File: src/rtl/bus_cycle_arbiter.sv
// CPU6 external memory bus controller: arbitrates CPU vs DMA and sequences
// each access through address, wait and data phases with registered outputs.
module bus_cycle_arbiter #(
   parameter int unsigned WAIT_STATES   = 1,
   parameter int unsigned DMA_MAX_BURST = 4
) (
   input  logic        clock,
   input  logic        reset,
   input  logic        cpu_req,
   input  logic        cpu_we,
   input  logic [15:0] cpu_addr,
   input  logic [7:0]  cpu_wdata,
   output logic        cpu_ack,
   output logic [7:0]  cpu_rdata,
   input  logic        dma_req,
   input  logic        dma_we,
   input  logic [15:0] dma_addr,
   input  logic [7:0]  dma_wdata,
   output logic        dma_ack,
   output logic [7:0]  dma_rdata,
   output logic [15:0] mem_addr,
   output logic [7:0]  mem_wdata,
   output logic        mem_oe,
   output logic        mem_rd,
   output logic        mem_wr,
   input  logic [7:0]  mem_rdata,
   input  logic        mem_ready,
   output logic [1:0]  grant
);

   localparam logic [3:0] MAX_BURST = 4'(DMA_MAX_BURST);
   localparam logic [7:0] WS_LOAD   = 8'(WAIT_STATES);

   typedef enum logic [1:0] {S_IDLE, S_ADDR, S_WAIT, S_DATA} state_e;

   state_e      state_q, state_d;
   logic        own_dma_q, own_dma_d;
   logic        we_q, we_d;
   logic [15:0] addr_q, addr_d;
   logic [7:0]  wdata_q, wdata_d;
   logic [3:0]  burst_q, burst_d;
   logic [7:0]  wcnt_q, wcnt_d;

   logic        cpu_ack_q, cpu_ack_d, dma_ack_q, dma_ack_d;
   logic [7:0]  cpu_rdata_q, cpu_rdata_d, dma_rdata_q, dma_rdata_d;
   logic [15:0] mem_addr_q, mem_addr_d;
   logic [7:0]  mem_wdata_q, mem_wdata_d;
   logic        mem_oe_q, mem_oe_d, mem_rd_q, mem_rd_d, mem_wr_q, mem_wr_d;
   logic [1:0]  grant_q, grant_d;

   always_ff @(posedge clock) begin
      if (reset) begin
         state_q     <= S_IDLE;
         own_dma_q   <= 1'b0;
         we_q        <= 1'b0;
         addr_q      <= '0;
         wdata_q     <= '0;
         burst_q     <= '0;
         wcnt_q      <= '0;
         cpu_ack_q   <= 1'b0;
         dma_ack_q   <= 1'b0;
         cpu_rdata_q <= '0;
         dma_rdata_q <= '0;
         mem_addr_q  <= '0;
         mem_wdata_q <= '0;
         mem_oe_q    <= 1'b0;
         mem_rd_q    <= 1'b0;
         mem_wr_q    <= 1'b0;
         grant_q     <= '0;
      end else begin
         state_q     <= state_d;
         own_dma_q   <= own_dma_d;
         we_q        <= we_d;
         addr_q      <= addr_d;
         wdata_q     <= wdata_d;
         burst_q     <= burst_d;
         wcnt_q      <= wcnt_d;
         cpu_ack_q   <= cpu_ack_d;
         dma_ack_q   <= dma_ack_d;
         cpu_rdata_q <= cpu_rdata_d;
         dma_rdata_q <= dma_rdata_d;
         mem_addr_q  <= mem_addr_d;
         mem_wdata_q <= mem_wdata_d;
         mem_oe_q    <= mem_oe_d;
         mem_rd_q    <= mem_rd_d;
         mem_wr_q    <= mem_wr_d;
         grant_q     <= grant_d;
      end
   end

   always_comb begin
      state_d   = state_q;
      own_dma_d = own_dma_q;
      we_d      = we_q;
      addr_d    = addr_q;
      wdata_d   = wdata_q;
      burst_d   = burst_q;
      wcnt_d    = wcnt_q;
      unique case (state_q)
         S_IDLE: begin
            if (cpu_req || dma_req) begin
               // DMA is favoured until it has taken MAX_BURST grants against a waiting CPU
               own_dma_d = dma_req && !(cpu_req && (burst_q == MAX_BURST));
               we_d      = own_dma_d ? dma_we    : cpu_we;
               addr_d    = own_dma_d ? dma_addr  : cpu_addr;
               wdata_d   = own_dma_d ? dma_wdata : cpu_wdata;
               burst_d   = (own_dma_d && cpu_req) ? burst_q + 4'd1 : '0;
               state_d   = S_ADDR;
            end
         end
         S_ADDR: begin
            wcnt_d  = WS_LOAD;
            state_d = ((WS_LOAD == '0) && mem_ready) ? S_DATA : S_WAIT;
         end
         S_WAIT: begin
            wcnt_d = (wcnt_q != '0) ? wcnt_q - 8'd1 : '0;
            if ((wcnt_q <= 8'd1) && mem_ready) state_d = S_DATA;
         end
         S_DATA:  state_d = S_IDLE;
         default: state_d = S_IDLE;
      endcase
   end

   // Outputs are registered, so they are derived from the state being entered.
   always_comb begin
      logic busy, enter_data;
      busy        = (state_d != S_IDLE);
      enter_data  = (state_d == S_DATA) && (state_q != S_DATA);
      mem_addr_d  = busy ? addr_d : '0;
      mem_wdata_d = (busy && we_d) ? wdata_d : '0;
      mem_oe_d    = busy && we_d;
      mem_wr_d    = busy && we_d;
      mem_rd_d    = busy && !we_d;
      grant_d     = !busy ? 2'b00 : (own_dma_d ? 2'b10 : 2'b01);
      cpu_ack_d   = enter_data && !own_dma_d;
      dma_ack_d   = enter_data && own_dma_d;
      cpu_rdata_d = (cpu_ack_d && !we_d) ? mem_rdata : '0;
      dma_rdata_d = (dma_ack_d && !we_d) ? mem_rdata : '0;
   end

   assign cpu_ack   = cpu_ack_q;
   assign dma_ack   = dma_ack_q;
   assign cpu_rdata = cpu_rdata_q;
   assign dma_rdata = dma_rdata_q;
   assign mem_addr  = mem_addr_q;
   assign mem_wdata = mem_wdata_q;
   assign mem_oe    = mem_oe_q;
   assign mem_rd    = mem_rd_q;
   assign mem_wr    = mem_wr_q;
   assign grant     = grant_q;

endmodule

File: config.mk
export PLATFORM = asap7
export DESIGN_NAME = bus_cycle_arbiter
export DESIGN_NICKNAME = d
export VERILOG_FILES = /design/src/rtl/bus_cycle_arbiter.sv
export SDC_FILE = /design/constraint.sdc
export NUM_CORES = 1
export LEC_CHECK = 0
export BUFFER_PORTS_ARGS = -buffer_cell BUFx2_ASAP7_75t_R
export CORE_MARGIN = 0.5
export CORE_UTILIZATION = 40
export CORNER = TC
export CTS_CLUSTER_DIAMETER = 15
export CTS_CLUSTER_SIZE = 16
export DETAILED_ROUTE_END_ITERATION = 16
export PLACE_DENSITY = 0.73
export RECOVER_POWER = 100
export SLEW_MARGIN = 20
export SYNTH_ARGS = -nofsm -noshare
export SYNTH_HDL_FRONTEND = slang
export SYNTH_SLANG_ARGS = --single-unit
File: constraint.sdc
# times in ps, capacitances in fF
create_clock -name clock -period 662 [get_ports clock]
set_input_delay 99.3 -clock clock [delete_from_list [all_inputs] [get_ports clock]]
set_output_delay 99.3 -clock clock [all_outputs]
set_load 1 [all_outputs]
==> results.sh, run 1 <==
export IMPL_async_flop_share=0
export IMPL_fin_worst_skew_ps=4.628
export IMPL_cts_inserted_buffers=9
export IMPL_post_route_period_util=0.7295
export IMPL_status="complete, no violations"
export IMPL_cp_num_buf_inv=1
export IMPL_grt_pass1_wl_um=1568
export IMPL_htree_levels=3
export IMPL_p_switching_w=0.0001511
export IMPL_vias=3774
export IMPL_yosysUniqueCellTypes=28
export IMPL_cts_resized_gates=0
export IMPL_min_period_ps=482.9
export IMPL_clock_fmax_ghz=2.071
export IMPL_synth_nets=458
export IMPL_postCtsHoldBufs=0
export IMPL_ant_nets=0
export IMPL_dpl_hpwl_um=697.6
export IMPL_die_y_um=12.44
export IMPL_ys_ff_latch=86
export IMPL_setup_violations=0
export IMPL_crit_type="flop to flop"
export IMPL_rows=42
export IMPL_io_buffers=109
export IMPL_grt_pass1_vias=3689
export IMPL_wl_m2_um=384
export IMPL_cpLargestDelayFamily="simple AND/OR/NAND/NOR gates"
export IMPL_dpl_cell_area_um2=60.67
export IMPL_regArea_um2=25.08
export IMPL_hold_path_class="primary input to flop"
export IMPL_drc=0
export IMPL_synthFlopType="DFFHQNx1"
export IMPL_tns_ps=0
export IMPL_cellLeakagePower_nw=52.75
export IMPL_netlist_area_um2=52.39
export IMPL_gp_routability_congestion=0.5288
export IMPL_cts_tree="done"
export IMPL_synth_area_per_cell_um2=0.1326
export IMPL_drt_total_wl_um=994
export IMPL_worst_pin_slew_ps=264.1
export IMPL_power_density_nw_per_um2=7734
export IMPL_ir_worst_vdd_v=0.001952
export IMPL_switching_share=0.3090
export IMPL_clockPowerShare=0.270
export IMPL_clk_pin_slew_ps=29
export IMPL_end_kind="flop"
export IMPL_multi_input_area_um2=22.06
export IMPL_worstPathCellList="AND2x2 > OAI21x1 > BUFx2 > AOI22x1 > AND4x1 > AND3x1"
export IMPL_cts_num_sinks=86
export IMPL_cp_max_fo=65
export IMPL_cp_slowest_cell="BUFx2"
export IMPL_die_w_um=12.44
export IMPL_fin_nets=553
export IMPL_dr_wl_m3_um=473
export IMPL_clk_path_buf_depth=2
export IMPL_io_pins=110
export IMPL_grt_util_all_layers=0.08018
export IMPL_final_cell_area_um2=63.22
export IMPL_seq_area_frac_synth=0.4787
export IMPL_drtIter0Drc=102
export IMPL_post_place_cells=563
export IMPL_drive_gt1_frac=0.3111
export IMPL_syn_inst=395
export IMPL_wl_per_cell_um=1.717
export IMPL_die_area_um2=154.8
export IMPL_syn_to_final_growth_pct=20.68
export IMPL_grt_start_max_net_pins=66
export IMPL_n_antenna_cell=0
export IMPL_cap_violations=0
export IMPL_crit_path_start_kind="flop"
export IMPL_max_slew_margin_rel=0.1747
export IMPL_core_um2=129.2
export IMPL_wl_m4_um=71
export IMPL_arrival_ps=535
export IMPL_finalHoldViolCount=0
export IMPL_fin_cells=579
export IMPL_power_share_combinational=0.295
export IMPL_clk_latency_ps=65
export IMPL_start_util=0.4054
export IMPL_critPathRequiredTime_ps=714
export IMPL_p_seq_frac=0.435
export IMPL_rsz0062_at_grt="no"
export IMPL_grt_overflow_total=0
export IMPL_post_drt_via_cell_ratio=6.518
export IMPL_fillers=668
export IMPL_ys_warn_count=1
export IMPL_firstDrtPassIters=3
export IMPL_slowest_delay_ps=132
export IMPL_cts_root_buf="BUFx4"
export IMPL_drv_slew=0
export IMPL_cts_setup_buffers=0
export IMPL_p_int_w=0.0003378
==> synth_stat cells (4+ instances only) <==
cell type  number  area [µm²]
AO221x1         9       1.312
AOI22x1         9       1.312
BUFx2          17       1.239
AOI211x1        4      0.6998
AND3x1         33       2.887
INVx1          68       2.974
DFFHQNx1       86       25.08
AND4x1         43       4.389
NAND2x1        27       2.362
AOI21x1        14       1.633
OA21x2         12       1.225
AND2x2         12       1.050
BUFx3           6      0.5249
OR3x1          37       3.237
==> power groups by stage <==
stage / Sequential (W) / Combinational, W / Clock (W)
after global placement: 0.000220 / 0.000141 / 0
after CTS: 0.000213 / 0.000144 / 0.000132
after global routing: 0.000214 / 0.000152 / 0.000137
final: 0.000213 / 0.000144 / 0.000132
after detailed placement: 0.000220 / 0.000143 / 0
after floorplan: 0.000217 / 0.000121 / 0
==> worst register-to-register path: stages, from the launching register on <==
cell and delay, ps:
DFFHQNx1 80, AND2x2 43, OAI21x1 65, BUFx2 137, AOI22x1 51, AND4x1 62, AND3x1 32
==> per-stage QoR <==
stage	hold WS (ps)	util	power (W)	setup WS, ps
2_1_floorplan	63.08	-	0.0003380	358.4
3_3_place_gp	64.01	0.4695	0.0003611	219.1
3_5_place_dp	64.51	0.4695	0.0003634	210.5
4_1_cts	46.44	0.4900	0.0004892	231.1
5_1_grt	43.44	0.4893	0.0005031	157.4
6_report	47.66	0.4893	0.0004889	179.1
==> path summary, 6_finish.rpt <==
| check | startpoint | end | slack, ps | depth (start not counted) |
|---|---|---|---|---|
| hold reg to reg | addr_q[0] | mem_addr[0] | 60 | 2 |
| setup reg to reg | state_q[1] | cpu_rdata[3] | 179 | 6 |
| hold / removal | mem_rdata[7] | dma_rdata[7] | 48 | 2 |
| setup / recovery | state_q[1] | cpu_rdata[3] | 179 | 6 |
==> layout make-up <==
| class | count | area share |
|---|---|---|
| Clock buffer | 13 | 0.03713 |
| Clock inverter | 3 | 0.004613 |
| Inverter | 68 | 0.04705 |
| Multi-Input combinational cell | 215 | 0.3489 |
| Sequential cell | 86 | 0.3967 |
| Tap cell | 84 | 0.03875 |
| Timing Repair Buffer | 110 | 0.1268 |
==> routing by layer <==
layer | vias to the layer above | global-route usage | part of all wire
M3 | 229 | 0.1550 | 0.48
M7 | - | 0 | 0
M1 | 1540 | - | -
M5 | 0 | 0.04277 | 0.063
M4 | 86 | 0.02239 | 0.071
M2 | 1919 | 0.1741 | 0.39
M6 | 0 | 0 | 0
==> cell usage in the layout (no fill, tap or decap), drive strengths merged <==
cell	count
OA21	12
AO21	4
OR3	37
AOI221	1
AO221	9
AOI211	4
NAND2	27
BUF	123
AND3	33
AND2	13
AO31	1
XOR2	1
OAI21	1
AOI22	9
NAND3	1
OR4	1
AOI21	14
NOR2	1
INV	71
AND4	43
OA31	1
AND5	1
DFFHQN	86
AO32	1
==> sequential cells by signal (all words and copies together) (netlist names), 2 cells and up <==
name / flops
state_q: 2
wcnt_q: 8
addr_q: 16
mem_addr: 16
dma_rdata: 8
wdata_q: 8
mem_wdata: 8
grant: 2
burst_q: 4
cpu_rdata: 8
==> cell families after synthesis <==
logic type | after synthesis | share of synthesized area
AND/OR/NAND/NOR | 157 | 0.2775
AO/OA/AOI/OAI | 57 | 0.1419
XOR/XNOR | 1 | 0.003062
flip-flops | 86 | 0.4787
buffers and inverters | 94 | 0.09880
(Power assumes the default switching activity.)
==> run 2: changes to the inputs <==
==> constraint.sdc (replaced) <==
# times in ps, capacitances in fF
create_clock -name clock -period 465 [get_ports clock]
set_input_delay 69.75 -clock clock [delete_from_list [all_inputs] [get_ports clock]]
set_output_delay 69.75 -clock clock [all_outputs]
set_load 1 [all_outputs]
==> run 2 against run 1 <==
Critical path depth is 1 lower. Wire length down 2.5%. Clock power rose by 44%. Register-to-register slack worse by 72 ps. Highest routed layer unchanged. Non-clock buffer count up 5. Total power rose by 42%. First-iteration DRC count fell by 16%.
==> results.sh, run 2 (synthesis gave the netlist of run 1 again) <==
export IMPL_status="complete, no violations"
export IMPL_gp_routability_congestion=0.5275
export IMPL_postCtsHoldBufs=0
export IMPL_io_buffers=109
export IMPL_rsz0062_at_grt="no"
export IMPL_p_seq_frac=0.434
export IMPL_dr_wl_m3_um=481
export IMPL_drtIter0Drc=86
export IMPL_cp_max_fo=36
export IMPL_grt_pass1_vias=3707
export IMPL_slowest_delay_ps=80
export IMPL_grt_busiest_layer="M2"
export IMPL_cpLargestDelayFamily="compound AO/OA/AOI/OAI gates"
export IMPL_final_common_cell="BUFx2"
export IMPL_cts_tree="done"
export IMPL_finalPower_w=0.0006964
export IMPL_cts_setup_buffers=0
export IMPL_p_switching_w=0.0002125
export IMPL_tns_ps=0
export IMPL_grt_overflow_total=0
export IMPL_ir_worst_vdd_v=0.002952
export IMPL_cts_root_buf="BUFx4"
export IMPL_syn_to_final_growth_pct=21.90
export IMPL_die_y_um=12.44
export IMPL_clk_latency_ps=64
export IMPL_wl_m2_um=365
export IMPL_n_antenna_cell=0
export IMPL_start_util=0.4054
export IMPL_final_cell_mix="BUFx2, DFFHQNx1, INVx1"
export IMPL_worst_pin_slew_ps=146.3
export IMPL_drv_slew=0
export IMPL_die_area_um2=154.8
export IMPL_cts_inserted_buffers=9
export IMPL_drc=0
export IMPL_power_share_combinational=0.293
export IMPL_min_period_ps=357.5
export IMPL_crit_path_start_kind="flop"
export IMPL_cellLeakagePower_nw=53.24
export IMPL_grt_util_all_layers=0.07945
export IMPL_drive_gt1_frac=0.3180
export IMPL_hold_path_class="primary input to flop"
export IMPL_post_route_period_util=0.7689
export IMPL_finalHoldViolCount=0
export IMPL_htree_levels=3
export IMPL_clock_fmax_ghz=2.797
export IMPL_ant_nets=0
export IMPL_wl_m4_um=75
export IMPL_finish_utilization=0.4942
export IMPL_clk_path_buf_depth=2
export IMPL_power_density_nw_per_um2=10910
export IMPL_cp_slowest_cell="AO21x1"
export IMPL_switching_share=0.3051
export IMPL_grt_pass1_wl_um=1560
export IMPL_use_m4=0.02081
export IMPL_fin_nets=558
export IMPL_fin_worst_skew_ps=4.368
export IMPL_m3_usage=0.1608
export IMPL_crit_type="flop to flop"
export IMPL_grt_start_max_net_pins=37
export IMPL_post_drt_via_cell_ratio=6.384
export IMPL_use_m2=0.1691
export IMPL_worstPathCellList="AND2x2 > OAI21x1 > BUFx2 > AO21x1 > AND3x1"
export IMPL_clockPowerShare=0.273
export IMPL_drt_total_wl_um=969
export IMPL_critPathRequiredTime_ps=516
export IMPL_firstDrtPassIters=4
export IMPL_arrival_ps=409
export IMPL_vias=3728
export IMPL_max_slew_margin_rel=0.5427
export IMPL_end_kind="flop"
export IMPL_io_pins=110
export IMPL_cts_num_sinks=86
export IMPL_dpl_hpwl_um=712.3
export IMPL_rows=42
export IMPL_clk_pin_slew_ps=28
export IMPL_cp_num_buf_inv=1
export IMPL_core_um2=129.2
export IMPL_wl_per_cell_um=1.659
export IMPL_p_int_w=0.0004839
export IMPL_cap_violations=0
export IMPL_cts_resized_gates=0
export IMPL_die_w_um=12.44
export IMPL_setup_violations=0
## run 2: power by group through the flow
stage	clock (W)	combinational (W)	sequential, W
after floorplan	0	0.000172	0.000309
after global placement	0	0.000203	0.000312
after detailed placement	0	0.000206	0.000313
after CTS	0.000192	0.000206	0.000303
after global routing	0.000199	0.000215	0.000304
final	0.000190	0.000204	0.000302
## run 2: cell type report
class,count,area [µm²]
clock buffers,13,2.435
inverters,68,2.974
multi-input cells,215,22.06
well taps,84,2.449
repair buffers,115,8.398
clock inverters,3,0.4666
fillers,678,65.35
flip-flops and latches,86,25.08
## run 2: path summary, 6_finish.rpt
path | cells past startpoint | slack [ps] | to | from
worst max register to register | 5 | 107 | cpu_rdata[7] | state_q[1]
worst min register to register | 2 | 61 | mem_addr[14] | addr_q[14]
worst max-delay path | 5 | 107 | cpu_rdata[7] | state_q[1]
worst min-delay path | 2 | 18 | cpu_rdata[3] | mem_rdata[3]
## run 2: through the flow
stage          hold WS (ps)  std cells  area, µm²  setup WS [ps]
6_report              17.57        584      63.86          107.5
5_1_grt               12.99        584      63.86          93.71
4_1_cts               16.68        584      64.01          141.5
3_5_place_dp          64.40        568      61.10          127.4
3_3_place_gp          63.55        568      61.10          134.4
2_1_floorplan         63.08        395      52.39          190.9
## run 2: worst reg2reg max path: cells and delay by family (launching register included)
family | cells | stage delay [ps]
DFF | 1 | 79
and+or+nand+nor | 2 | 87
buffers and inverters | 1 | 78
AOI/OAI and AO/OA | 2 | 100
## run 2: routing by layer
layer,part of all wire,vias to the layer above
M6,0,0
M2,0.38,1890
M1,-,1550
M4,0.077,75
M3,0.50,213
M5,0.049,0
M7,0,-
==> run 3: changes to the inputs <==
==> constraint.sdc (replaced) <==
# times in ps, capacitances in fF
create_clock -name clock -period 370 [get_ports clock]
set_input_delay 55.5 -clock clock [delete_from_list [all_inputs] [get_ports clock]]
set_output_delay 55.5 -clock clock [all_outputs]
set_load 1 [all_outputs]
==> run 3 against run 2 <==
Core utilization is 0.90 points lower. Sequential power is 25% higher. Via count is 1.4% higher. Combinational power is 27% higher. Count of clock-buffer cells in the layout stayed put. Largest power group unchanged. Highest routed layer unchanged. Register-to-register slack worse by 72 ps. Global-route usage is 0.067 points lower. Hold slack worse by 12 ps. Clock skew is 0.20 ps lower. Final area is 1.8% lower. Critical path depth is 1 higher. Critical path type unchanged. Largest cell class unchanged.
==> results.sh, run 3 (synthesis gave the netlist of run 1 again) <==
export IMPL_status="complete, no violations"
export IMPL_hold_path_class="primary input to flop"
export IMPL_cts_num_sinks=86
export IMPL_fin_worst_skew_ps=4.171
export IMPL_io_pins=110
export IMPL_cpLargestDelayFamily="buffers and inverters"
export IMPL_power_share_combinational=0.325
export IMPL_final_common_cell="BUFx2"
export IMPL_firstDrtPassIters=4
export IMPL_max_slew_margin_rel=0.5018
export IMPL_grt_busiest_layer="M2"
export IMPL_drv_slew=0
export IMPL_cellLeakagePower_nw=51.57
export IMPL_grt_util_all_layers=0.07879
export IMPL_power_density_nw_per_um2=12740
export IMPL_drt_total_wl_um=978
export IMPL_holdWs_ps=5.863
export IMPL_cp_num_buf_inv=1
export IMPL_wl_m4_um=77
export IMPL_min_path_cells=2
export IMPL_syn_to_final_growth_pct=19.68
export IMPL_rsz0062_at_grt="no"
export IMPL_grt_start_max_net_pins=53
export IMPL_crit_type="flop to flop"
export IMPL_fin_nets=559
export IMPL_post_route_period_util=0.9034
export IMPL_min_period_ps=334.3
export IMPL_start_util=0.4054
export IMPL_die_w_um=12.44
export IMPL_worst_pin_slew_ps=159.4
export IMPL_finish_utilization=0.4852
export IMPL_cap_violations=0
export IMPL_clk_pin_slew_ps=25
export IMPL_wl_m2_um=382
export IMPL_crit_path_start_kind="flop"
export IMPL_p_int_w=0.0005401
export IMPL_clk_path_buf_depth=2
export IMPL_drive_gt1_frac=0.3180
export IMPL_final_cell_mix="BUFx2, DFFHQNx1, INVx1"
export IMPL_drc=0
export IMPL_core_um2=129.2
export IMPL_post_place_cells=569
export IMPL_post_drt_via_cell_ratio=6.474
export IMPL_cp_slowest_cell="BUFx3"
export IMPL_slowest_delay_ps=81
export IMPL_die_area_um2=154.8
export IMPL_cts_resized_gates=0
export IMPL_cp_max_fo=52
export IMPL_drtIter0Drc=63
export IMPL_end_kind="flop"
export IMPL_ant_nets=0
export IMPL_wl_per_cell_um=1.675
export IMPL_fin_cells=584
export IMPL_p_switching_w=0.0002584
export IMPL_vias=3781
export IMPL_htree_levels=3
export IMPL_clockPowerShare=0.201
export IMPL_clock_fmax_ghz=2.992
export IMPL_use_m4=0.02528
export IMPL_n_antenna_cell=0
export IMPL_rrSetupSlack_ps=36
export IMPL_m3_usage=0.1509
export IMPL_tns_ps=0
export IMPL_setup_violations=0
export IMPL_finalHoldViolCount=0
export IMPL_cts_tree="done"
export IMPL_grt_pass1_vias=3691
export IMPL_dr_wl_m3_um=461
export IMPL_worstPathCellList="AND2x2 > OAI21x1 > BUFx3 > AOI21x1 > AOI22x1 > AND3x1"
export IMPL_grt_overflow_total=0
export IMPL_cts_inserted_buffers=9
export IMPL_crit_cells=6
export IMPL_grt_pass1_wl_um=1541
export IMPL_cts_root_buf="BUFx4"
export IMPL_dpl_hpwl_um=697.1
export IMPL_fillers=672
export IMPL_switching_share=0.3236
export IMPL_cts_setup_buffers=0
export IMPL_ir_worst_vdd_v=0.002876
export IMPL_clk_latency_ps=63
export IMPL_die_y_um=12.44
export IMPL_postCtsHoldBufs=0
export IMPL_rows=42
export IMPL_reg2reg_depth=6
export IMPL_io_buffers=109
export IMPL_gp_routability_congestion=0.5313
export IMPL_critPathRequiredTime_ps=422
export IMPL_use_m2=0.1722
export IMPL_p_seq_frac=0.474
export IMPL_arrival_ps=386
-- run 3: cell types whose count changed in the layout (fill, tap and decap cells not counted) --
| cell | previous run | this run |
|---|---|---|
| INVx3 | 2 | 1 |
| BUFx3 | 1 | 5 |
| BUFx24 | 3 | 0 |
| BUFx4f | 0 | 2 |
| BUFx2 | 114 | 112 |
| CKINVDCx5p33 | 1 | 0 |
| INVx5 | 0 | 1 |
-- run 3: area by class of cell --
type                    count  area [µm²]  area share
inverters                  68       2.974     0.04744
well taps                  84       2.449     0.03907
multi-input cells         215       22.06      0.3519
flip-flops and latches     86       25.08      0.4000
repair buffers            116       8.529      0.1360
clock inverters             2      0.1750    0.002791
clock buffers              13       1.429     0.02279
-- run 3: worst paths after layout --
| path | start | to |
|---|---|---|
| worst min-delay path | mem_rdata[1] | dma_rdata[1] |
| worst max-delay path | state_q[0] | mem_wdata[4] |
| worst min register to register | addr_q[8] | mem_addr[8] |
| worst max register to register | state_q[0] | mem_wdata[4] |
-- run 3: power by group through the flow --
stage | registers, W | clock network (W) | logic [W]
after floorplan | 0.000389 | 0 | 0.000216
after global placement | 0.000391 | 0 | 0.000257
after detailed placement | 0.000391 | 0 | 0.000261
after CTS | 0.000379 | 0.000162 | 0.000261
after global routing | 0.000381 | 0.000169 | 0.000273
final | 0.000379 | 0.000161 | 0.000259
-- run 3: layer usage --
metal  vias up  share of wire
M3         235           0.47
M2        1912           0.39
M5           0          0.057
M7           -              0
M4          83          0.079
M1        1551              -
M6           0              0
-- run 3: per-stage QoR --
stage          setup slack (ps)  total power (W)  area, µm²
6_report                  35.74        0.0007985      62.69
5_1_grt                   26.86        0.0008232      62.69
4_1_cts                   48.57        0.0008028      62.80
3_3_place_gp              58.23        0.0006480      61.19
2_1_floorplan             104.6        0.0006047      52.39
3_5_place_dp              47.59        0.0006521      61.19
-- run 3: worst reg2reg max path, delay by kind of cell (launching register included) --
| kind | cells | stage delay (ps) |
|---|---|---|
| flops | 1 | 72 |
| buf+inv | 1 | 82 |
| compound gates | 3 | 99 |
| simple gates | 2 | 71 |
